### src/rtl/ifetch_pkg.sv
// Shared types and constants for the instruction fetch unit.
package ifetch_pkg;

    // FETCH: issuing; STALL: out of credit; FLUSH: draining stale responses
    typedef enum logic [1:0] {
        FETCH = 2'd0,
        STALL = 2'd1,
        FLUSH = 2'd2
    } fetchState_e;

    localparam int          PC_INCR          = 4;
    localparam logic [31:0] DEFAULT_RESET_PC = 32'h0000_0000;

endpackage

### src/rtl/ifetch_fifo.sv
// Instruction buffer: synchronous FIFO with synchronous clear and an
// occupancy count. The head reads as zero when empty.
module ifetch_fifo #(
    parameter int  DW    = 64,
    parameter int  DEPTH = 2,
    localparam int CW    = $clog2(DEPTH + 1)
) (
    input  logic          Clk,
    input  logic          Rst,
    input  logic          clear,
    input  logic          push,
    input  logic [DW-1:0] pushData,
    input  logic          pop,
    output logic [DW-1:0] headData,
    output logic [CW-1:0] count,
    output logic          empty
);
    localparam int            AW   = (DEPTH > 1) ? $clog2(DEPTH) : 1;
    localparam logic [AW-1:0] LAST = AW'(DEPTH - 1);

    logic [DW-1:0] mem [DEPTH];
    logic [AW-1:0] rdPtr;
    logic [AW-1:0] wrPtr;

    function automatic logic [AW-1:0] nextPtr(input logic [AW-1:0] p);
        return (p == LAST) ? '0 : p + 1'b1;
    endfunction

    assign empty    = (count == '0);
    assign headData = empty ? '0 : mem[rdPtr];

    // Pointers and count; clear wins over any push/pop in the same cycle
    always_ff @(posedge Clk or negedge Rst) begin
        if (!Rst) begin
            rdPtr <= '0;
            wrPtr <= '0;
            count <= '0;
        end else if (clear) begin
            rdPtr <= '0;
            wrPtr <= '0;
            count <= '0;
        end else begin
            if (push) wrPtr <= nextPtr(wrPtr);
            if (pop)  rdPtr <= nextPtr(rdPtr);
            if (push && !pop)      count <= count + 1'b1;
            else if (pop && !push) count <= count - 1'b1;
        end
    end

    // Storage needs no reset: the head output is masked while empty
    always_ff @(posedge Clk) begin
        if (push && !clear) mem[wrPtr] <= pushData;
    end

endmodule

### src/rtl/ifetch_unit.sv
// Instruction fetch unit: sequential fetch with a credit limit shared
// between in-flight requests and buffered instructions, redirect with
// discard of stale responses.
module ifetch_unit
    import ifetch_pkg::*;
#(
    parameter int               WIDTH    = 32,
    parameter logic [WIDTH-1:0] RESET_PC = WIDTH'(DEFAULT_RESET_PC),
    parameter int               DEPTH    = 2
) (
    input  logic             Clk,
    input  logic             Rst,
    output logic             ImemReq,
    output logic [WIDTH-1:0] ImemAddr,
    input  logic             ImemReady,
    input  logic             ImemRvalid,
    input  logic [WIDTH-1:0] ImemRdata,
    output logic             InstrValid,
    output logic [WIDTH-1:0] InstrOut,
    output logic [WIDTH-1:0] InstrPc,
    input  logic             InstrReady,
    input  logic             Redirect,
    input  logic [WIDTH-1:0] RedirectPc
);
    localparam int          CW      = $clog2(DEPTH + 1);
    localparam int          CW1     = CW + 1;
    localparam logic [CW:0] DEPTH_C = CW1'(DEPTH);

    fetchState_e        state, stateNext;
    logic [WIDTH-1:0]   fetchPc, rspPc, redirectAligned;
    logic [CW-1:0]      outstanding, discardCnt, bufCount, inFlightNext;
    logic [CW:0]        occupancy;
    logic [2*WIDTH-1:0] headData;
    logic               accept, rsp, push, pop, credit, bufEmpty;
    logic [1:0]         unusedPcLsbs;

    assign unusedPcLsbs    = RedirectPc[1:0];
    assign redirectAligned = {RedirectPc[WIDTH-1:2], 2'b00};

    assign occupancy = {1'b0, outstanding} + {1'b0, bufCount};
    assign pop       = InstrValid && InstrReady;
    // A pop this cycle frees a slot at this edge, so it counts as credit;
    // this is what sustains one instruction per cycle.
    assign credit    = (occupancy < DEPTH_C) || pop;

    assign ImemReq  = Rst && (state != FLUSH) && credit && !Redirect;
    assign ImemAddr = fetchPc;
    assign accept   = ImemReq && ImemReady;
    // Responses with nothing in flight are ignored
    assign rsp      = ImemRvalid && (outstanding != '0);
    assign push     = rsp && (discardCnt == '0) && !Redirect;

    // While flushing every in-flight request is stale, so the in-flight
    // count after this edge is also the number of responses to discard.
    assign inFlightNext = outstanding + CW'(accept) - CW'(rsp);

    // Next-state logic; redirect overrides everything
    always_comb begin
        stateNext = state;
        if (Redirect) begin
            stateNext = (inFlightNext != '0) ? FLUSH : FETCH;
        end else begin
            case (state)
                FETCH:   if (!credit) stateNext = STALL;
                STALL:   if (credit)  stateNext = FETCH;
                FLUSH:   if (rsp && discardCnt == CW'(1)) stateNext = FETCH;
                default: stateNext = FETCH;
            endcase
        end
    end

    // State, PCs and in-flight bookkeeping
    always_ff @(posedge Clk or negedge Rst) begin
        if (!Rst) begin
            state       <= FETCH;
            fetchPc     <= RESET_PC;
            rspPc       <= RESET_PC;
            outstanding <= '0;
            discardCnt  <= '0;
        end else begin
            state       <= stateNext;
            outstanding <= inFlightNext;
            if (Redirect) begin
                fetchPc    <= redirectAligned;
                rspPc      <= redirectAligned;
                discardCnt <= inFlightNext;
            end else begin
                if (accept) fetchPc <= fetchPc + WIDTH'(PC_INCR);
                if (push)   rspPc   <= rspPc + WIDTH'(PC_INCR);
                if (rsp && discardCnt != '0) discardCnt <= discardCnt - 1'b1;
            end
        end
    end

    ifetch_fifo #(.DW(2 * WIDTH), .DEPTH(DEPTH)) uFifo (
        .Clk      (Clk),
        .Rst      (Rst),
        .clear    (Redirect),
        .push     (push),
        .pushData ({ImemRdata, rspPc}),
        .pop      (pop && !Redirect),
        .headData (headData),
        .count    (bufCount),
        .empty    (bufEmpty)
    );

    assign InstrValid = !bufEmpty;
    assign InstrOut   = headData[2*WIDTH-1:WIDTH];
    assign InstrPc    = headData[WIDTH-1:0];

    // Memory must never answer when nothing is in flight
    assert property (@(posedge Clk) disable iff (!Rst) !(ImemRvalid && outstanding == '0));

endmodule
### config.mk
export PLATFORM = ihp-sg13g2
export DESIGN_NAME = ifetch_unit
export DESIGN_NICKNAME = d
export VERILOG_FILES = /design/src/rtl/ifetch_pkg.sv /design/src/rtl/ifetch_fifo.sv /design/src/rtl/ifetch_unit.sv
export SDC_FILE = /design/constraint.sdc
export NUM_CORES = 1
export LEC_CHECK = 0
export ABC_AREA = 1
export BUFFER_PORTS_ARGS = -buffer_cell sg13g2_buf_2
export CAP_MARGIN = 10
export CORE_UTILIZATION = 40
export DETAILED_ROUTE_END_ITERATION = 10
export GPL_ROUTABILITY_DRIVEN = 1
export HOLD_SLACK_MARGIN = 0.15
export SLEW_MARGIN = 20
export SYNTH_ARGS = -nofsm -noshare
export SYNTH_HDL_FRONTEND = slang
export SYNTH_SLANG_ARGS = --single-unit
### constraint.sdc
create_clock -name Clk -period 6.6 [get_ports Clk]
set_clock_uncertainty 0.2 [all_clocks]
set_input_delay 0 -clock Clk [delete_from_list [all_inputs] [get_ports Clk]]
set_output_delay 0 -clock Clk [all_outputs]
set_load 0.05 [all_outputs]
### After elaboration in Yosys (flattened, before gate mapping)

Memory sizes are Yosys's and may differ from the RTL's.
Cells that the tools add are included.

| storage, ports and cells | value |
|---|---|
| register bits after elaboration | 74 |
| RAM bits | 128 |
| bits of input ports | 70 |
| output and inout port bits | 98 |
| logic and storage cells | 82 |
| memories kept | 1 |

Memory list:

| memory | depth | bits a word | rd ports | clocked after memory_dff | write ports | line | text |
|---|---|---|---|---|---|---|---|
| uFifo.mem | 2 | 64 | 1 | 0 | 1 | ifetch_fifo.sv:21 | `logic [DW-1:0] mem [DEPTH];` |

| cells by class | value |
|---|---|
| $add $sub $neg | 10 |
| magnitude comparators | 1 |
| equal/unequal tests | 7 |
| multiplexer cells | 24 |
| reductions and logical operators | 31 |

Operator list:

| kind | count |
|---|---|
| $mux W32 | 4 |
| $add A32 B3 Y32 const B | 2 |
| $mux W64 | 1 |
| $mux W2 | 10 |
| $logic_and A1 B1 Y1 | 14 |
| $reduce_bool A2 Y1 | 7 |
| $ne A3 B3 Y1 const B | 3 |
| $mux W1 | 8 |
| $logic_not A2 Y1 | 3 |
| $pmux W2 S3 | 1 |
| $eq A2 B1 Y1 const B | 2 |
| $logic_not A1 Y1 | 4 |
| $sub A2 B1 Y2 const B | 2 |
| $add A2 B2 Y3 | 1 |
| $lt A3 B2 Y1 const B | 1 |
| $reduce_and A3 Y1 | 1 |
| $reduce_bool A3 Y1 | 1 |
| $add A1 B1 Y1 const B | 2 |
| $add A2 B1 Y2 | 1 |
| $add A2 B1 Y2 const B | 1 |
| $eq A2 B2 Y1 const B | 1 |
| $ne A2 B2 Y1 const B | 1 |
| $sub A2 B1 Y2 | 1 |
| $logic_or A1 B1 Y1 | 1 |

### Depth between registers and ports, before layout

Gate-level depths: netlist of the first run.

| depth | value |
|---|---|
| depth after elaboration | 12 |
| mapped depth | 17 |
| mapped depth without buffers | 16 |

### By module

Synthesis of the first run repeated with hierarchy kept, for this count alone.

| second synthesis, totals | value |
|---|---|
| cells, all modules | 1227 |
| area, all modules | 18973.1 um^2 |

By module, submodules not included:

| module | instances | cells each | area each (um^2) | sequential area each (um^2) |
|---|---|---|---|---|
| ifetch_fifo | 1 | 724 | 12018.6 | 6466.5 |
| ifetch_unit | 1 | 503 | 6954.5 | 3233.3 |

### Worst setup path before layout of the first run

Ideal clock, no wire load.

| timing | value |
|---|---|
| path type | register to register |
| start | reg fetchPc[2] (netlist: ImemAddr[2]) |
| end | reg fetchPc[31] (netlist: ImemAddr[31]) |
| setup time | 0.119 ns |
| arrival time | 2.471 ns |
| required time | 6.281 ns |
| setup slack | 3.810 ns |
| stages on the path, launching flop included | 15 |
| path buffers | 0 |
| period minus slack after synthesis | 2.790 ns |
| cell sequence | dfrbpq_1 nand3_1 nor3_2 nand4_1 nor3_2 nand4_1 nor3_2 nand4_1 nor3_2 nand4_1 nor3_2 nand3_1 nand2b_2 nand3_1 nand2_1 |

| between the ends | value |
|---|---|
| cells in the longest elaborated chain, start to end | 3 |

Ends and longest elaborated chain:

| what | line | text |
|---|---|---|
| from (decl) | ifetch_unit.sv:30 | `logic [WIDTH-1:0] fetchPc, rspPc, redirectAligned;` |
| from (signal assigned) | ifetch_unit.sv:84 | `fetchPc <= redirectAligned;` |
| from (signal assigned) | ifetch_unit.sv:88 | `if (accept) fetchPc <= fetchPc + WIDTH'(PC_INCR);` |
| $add A32 B3 Y32 | ifetch_unit.sv:88 |  |
| $mux W32 | ifetch_unit.sv:88 |  |
| $mux W32 | ifetch_unit.sv:83 | `if (Redirect) begin` |

Every way passes these cells. The select of a mux whose other input is x is not followed.
A chain may end at the register's enable or synchronous reset.

### Worst setup path in the final report of the first run

Ends and elaborated chain as after synthesis.

==> impl_results.md, run 1 <==
- Count of input and output buffers: about 160
- Vias in the first global route: roughly 10000
- Failing checks: fanout limit
- Leakage: 1240 nW
- Simple-gate share of the synthesized area: 0.153
- Initial antenna violation count: 0
- Antenna Nets Post-Route: 0
- Initial Util: 0.409
- PD cells: ~190 nW/um2
- GR peak layer: Metal2
- Most frequent cells in the layout: dlygate4sd3_1, o21ai_1, nand2_1, dfrbpq_1, buf_2
- Area grow syn2layout: 50.8%
- RSZ-0062 raised after global routing: no
- Mapped Cells: 1139
- Finished Layout Cells: 1793
- Quantity of gates resized following cts: 0
- Status: finished with violations
- Fin Setup TNS: 0 ps
- Commonest non-fill, non-tap cell in the layout: dlygate4sd3_1
- Mux contribution to synthesized area: 0
- Time the worst path needs with I/O delays and setup: roughly 3400 ps
- Main flop type after synthesis: dfrbpq_1
- Worst-path clk slew: 30 ps
- Maximum vdd drop: about 3900 uV
- CP startpoint kind: register
- CP Cell Sequence: nand3_1 -> nor3_2 -> nand4_1 -> nor3_2 -> nand4_1 -> nor3_2 -> nand4_1 -> nor3_2 -> nand4_1 -> nor3_2 -> nand3_1 -> nand2b_2 -> nand3_1 -> nand2_1 -> dlygate4sd3_1
- Routed WL: between 30000 and 40000 um
- Max-fanout violation count: 1
- Share of cells above drive strength 1: 0.123
- Inst Count DP: around 1500
- CTS Buffer Depth: 3
- Hold WS: 150 ps
- CP peak stage delay: roughly 360 ps
- Max H-tree Level: 5
- Via count: 9485
- Largest family of logic cells by synthesized area: compound AO/OA/AOI/OAI gates
- Post-synthesis sequential area ratio: 0.550
- Core box area: 42300 um2
- Root Buffer: buf_8
- GRT Total Usage: 0.0872
- Max Freq: between 200 and 300 MHz
- Drt wl/cell: between 20 and 25 um
- Metal4 Track Usage GR: 0.000518
- Final setup vio count: 0
- TritonRoute pass-1 iters: 4
- Register Area: around 9500 um2
- Initial DRC count: about 470
- Post-DP Area: approximately 20000 um2
- Fin crit share: 0.517
- Clock sink total: ~190
- Largest net degree at the start of global routing: 17
- GRT overflow: 0
- Remaining DRCs: 0
- Critical Path Most Common Cell: nor3_2
- Max-Cap Viols: 0
- First-pass GRT wire length: about 62000 um
- Inserted Clock Buffers: 49
- GP Congestion: 0.530
- Die Y: between 200 and 250 um
- Die X: between 200 and 250 um
- N_diodes: 0
- Critical path's slowest cell: dlygate4sd3_1
- Tapcells: 0
- Arr. time, crit path: approximately 3500 ps
- Complex-gate fraction of the synthesized area: 0.194
- Crit-path max FO: 6
- CP Capture Type: register
- XOR/XNOR share of the synthesized area: 0.0218
- Worst-Margin Slew: 315 ps
- Dpl hpwl: around 26000 um
- Fill cells: ~2100
- Hold violation count in the final report: 0
- Hold Path Class: register to register
- Rel. slew slack: 0.875
- Final Max Slew Viols: 0
- Cell variety after synth: 25
- Drt via density: ~5.3
- Post-CTS Setup Bufs: 0
- Skew-Pair Late Insertion Delay: roughly 370 ps
- Core Util, Final: 0.616
- Metal2 layer usage reported by global route: 0.212
- GR Util Metal3: 0.143
- Io pins: ~170
- Mapped Area: between 15000 and 20000 um2
- Final Net Count: around 1900
- Kind of critical path: register to register
- WP data required: 6660 ps
- Synthesized area per cell: 15.2 um2
- Area of the multi-input gates: 6380 um2
- CTS tree: done
- Die area: 59000 um2
- Post-route cell area: roughly 26000 um2
- FP Rows: 54
- Post-synthesis register bit count: about 190
- Synth warn: 1
==> critical path, delay by kind of cell, from the launching register on <==
family	cells	cell delay [ps]
buf+inv	1	360
flops	1	240
simple gates	14	2490
==> routing by layer <==
layer | part of all wire | wire length (um)
Metal2 | 0.54 | 20500
Metal3 | 0.45 | 17200
Metal4 | 0.016 | 599
Metal5 | 0.00037 | 14
==> logic make-up after synthesis <==
kind of cell	Yosys count
other	2
AND/OR/NAND/NOR	328
flip-flops	194
XOR/XNOR	26
AO/OA/AOI/OAI	360
buffers and inverters	229
==> Yosys cell counts (all sizes together) (10+ instances only) <==
cell,number,share of area
inv,153,0.048
nand2b,10,0.0056
nor2,28,0.012
a21oi,76,0.040
buf,76,0.032
nand2,216,0.091
xnor2,18,0.015
nand3,46,0.024
a22oi,49,0.031
dfrbpq,194,0.55
nand4,10,0.0063
nor3,11,0.0095
o21ai,233,0.12
==> flip-flops by register name, indices dropped and copies added (netlist names) <==
name,cells
rspPc,30
state,2
outstanding,2
uFifo.count,2
ImemAddr,30
uFifo.wrPtr,1
uFifo.mem,124
discardCnt,2
uFifo.rdPtr,1
==> timing repair <==
item | CTS | global route
endpoints found under the setup margin | 0 | 0
hold buffers | 287 | 0
endpoints found under the hold margin | 212 | 0
==> final timing paths <==
check	from	to	slack, ps	cells past startpoint
max in group asynchronous	Rst	ImemAddr[28]$_DFFE_PN0P_	4950	7
hold / removal	rspPc[18]$_DFFE_PN0P_	uFifo.mem[0][18]$_DFFE_PP_	150	2
setup reg to reg	ImemAddr[2]$_DFFE_PN0P_	ImemAddr[31]$_DFFE_PN0P_	3190	15
setup / recovery	ImemAddr[2]$_DFFE_PN0P_	ImemAddr[31]$_DFFE_PN0P_	3190	15
hold reg to reg	rspPc[18]$_DFFE_PN0P_	uFifo.mem[0][18]$_DFFE_PP_	150	2
min in group asynchronous	Rst	ImemAddr[11]$_DFFE_PN0P_	230	3
==> cell type report <==
type | count | share of cell area
tie cells | 128 | 0.0356
inverters | 153 | 0.0319
clock buffers | 49 | 0.0577
clock inverters | 2 | 0.000418
multi-input cells | 714 | 0.245
repair buffers | 553 | 0.265
flip-flops and latches | 194 | 0.365
==> power breakdown <==
part	switching, mW	total (mW)	internal (mW)
registers	0.134	2.24	2.11
logic	0.986	1.74	0.756
clock network	0.361	1.08	0.720
==> through the flow <==
step                total power, mW  setup WS [ps]
floorplan                      3.15           3810
global placement               3.54           3640
detailed placement             3.56           3540
CTS                            5.07           3250
global route                   5.32           2840
finish                         5.07           3190
Power figures use the tool's default switching activity.
==> inputs of run 2 (changes only) <==
==> constraint.sdc (replaced) <==
create_clock -name Clk -period 3 [get_ports Clk]
set_clock_uncertainty 0.2 [all_clocks]
set_input_delay 0 -clock Clk [delete_from_list [all_inputs] [get_ports Clk]]
set_output_delay 0 -clock Clk [all_outputs]
set_load 0.05 [all_outputs]
==> impl_results.md, run 2 (synthesis gave the netlist of run 1 again) <==
- Status: finished with violations
- Failing checks: fanout limit
- GRT Total Usage: 0.0876
- Remaining DRCs: 0
- Metal3 wire length: about 17000 um
- Initial DRC count: 420
- Seq pwr share: 0.442
- Arr. time, crit path: ~2900 ps
- CTS tree: done
- Total power: around 11 mW
- Commonest non-fill, non-tap cell in the layout: dlygate4sd3_1
- Pint: approximately 8 mW
- Drt via density: approximately 5.3
- Clk pwr share: 0.213
- Core box area: 42300 um2
- WP data required: between 3000 and 4000 ps
- Max H-tree Level: 5
- Max-fanout violation count: 1
- Leakage: 1230 nW
- Hold WS: around 140 ps
- PD cells: about 430 nW/um2
- CP Capture Type: register
- Fin Setup TNS: 0 ps
- Root Buffer: buf_8
- Setup ws final: ~110 ps
- Hold Path Class: register to register
- CTS Buffer Depth: 3
- RSZ-0062 raised after global routing: yes
- Drt wl/cell: approximately 22 um
- Fill cells: 2158
- Switching pwr: roughly 3.3 mW
- Pre-CTS WS: between 150 and 200 ps
- Count of input and output buffers: around 160
- Die Y: ~240 um
- Worst setup endpoint: uFifo.mem[1][34]$_DFFE_PP_
- CP startpoint: Redirect
- Max-Cap Viols: 0
- Clock sink total: 194
- Inserted Clock Buffers: 49
- Gate power share: 0.345
- Tapcells: 0
- Rel. slew slack: 0.897
- Worst-path clk slew: 30 ps
- FP Rows: 54
- Die X: 243 um
- Most flops, register: uFifo.mem
- Final Max Slew Viols: 0
- Area grow syn2layout: 50.8%
- Switching part of the total: 0.294
- N_diodes: 0
- Initial antenna violation count: 0
- Time the worst path needs with I/O delays and setup: around 2900 ps
- Kind of critical path: primary input to register
- Io pins: 168
- Initial Util: 0.409
- Crit-path max FO: 8
- CP startpoint kind: primary input
- Worst-Margin Slew: between 200 and 300 ps
- Wl on Metal2: about 21000 um
- Final setup vio count: 0
- TritonRoute pass-1 iters: 5
- Metal4 WL: about 460 um
- Skew-Pair Late Insertion Delay: between 300 and 400 ps
- Largest net degree at the start of global routing: 17
- Die area: a little under 60000 um2
- Antenna Nets Post-Route: 0
- Core Util, Final: 0.616
- Most frequent cells in the layout: dlygate4sd3_1, o21ai_1, nand2_1, dfrbpq_1, buf_2
- Fin crit share: 0.962
- GP Congestion: about 0.53
- Reg2reg end: rspPc[28]$_DFFE_PN0P_
- Dpl hpwl: 26600 um
- Origin of the critical flop-to-flop path: rspPc[2]$_DFFE_PN0P_
- Worst reg2reg path depth: 16
- Via count: 9579
- Max Freq: about 350 MHz
- Final Net Count: 1870
- Max reg flops: ~120
- Reg-to-reg slack, setup: about 210 ps
- Hold violation count in the final report: 0
- GRT overflow: 0
- First-pass GRT wire length: between 60000 and 70000 um
- Share of cells above drive strength 1: 0.126
- Vias in the first global route: 10127
- Maximum vdd drop: 16000 uV
- Routed WL: roughly 39000 um
-- run 2: per-layer routing --
layer	global-route usage	vias to the layer above	share of wire
Metal5	0	-	0.00044
Metal4	0	6	0.012
Metal3	0.142	123	0.45
Metal2	0.216	4340	0.54
Metal1	-	5110	-
-- run 2: how the worst min path moves through the flow --
stage / slack, ps / depth (start not counted) / from / endpoint
final: 140 / 2 / ImemAddr[6]$_DFFE_PN0P_ / ImemAddr[6]$_DFFE_PN0P_
after global routing: 160 / 2 / rspPc[15]$_DFFE_PN0P_ / uFifo.mem[0][15]$_DFFE_PP_
after CTS: 150 / 2 / rspPc[3]$_DFFE_PN0P_ / rspPc[3]$_DFFE_PN0P_
after detailed placement: -5 / 3 / ImemRdata[7] / uFifo.mem[1][39]$_DFFE_PP_
after global placement: -2 / 3 / ImemRdata[5] / uFifo.mem[1][37]$_DFFE_PP_
after floorplan: -100 / 0 / Rst / ImemAddr[10]$_DFFE_PN0P_
-- run 2: worst max-delay path: stages --
cell and delay [ps]:
dlygate4sd3_1 360, buf_2 80, dlygate4sd3_1 370, nor3_1 150, nand2_1 80, dlygate4sd3_1 420, inv_1 180, nand2_1 220
buf_1 160, buf_1 150, buf_1 140, buf_1 150, o21ai_1 100, dlygate4sd3_1 380
-- run 2: repair_timing --
action,in CTS,in global routing
setup endpoints to repair,0,13
hold endpoints to repair,220,0
setup buffers,0,3
hold buffers,281,0
resized for setup,0,3
-- run 2: area by class of cell --
class	count	area, um2	area share
sequential	194	9500	0.364
timing repair buffer	560	6910	0.265
multi-input combinational	714	6390	0.245
clock buffer	49	1500	0.0577
tie	128	929	0.0356
inverter	153	835	0.0320
clock inverter	2	10.9	0.000417
-- run 2: per-stage QoR --
stage / cell area, um2 / cells
2_1_floorplan: 18200 / 1265
3_3_place_gp: 19900 / 1465
3_5_place_dp: 19900 / 1465
4_1_cts: 26000 / 1797
5_1_grt: 26100 / 1800
6_report: 26100 / 1800
-- run 2: power groups by stage --
stage,combinational (mW),clock [mW],sequential [mW]
after floorplan,1.94,0,4.99
after global placement,2.83,0,4.97
after detailed placement,2.87,0,4.99
after CTS,3.82,2.41,4.92
after global routing,4.17,2.53,5.00
final,3.84,2.38,4.93
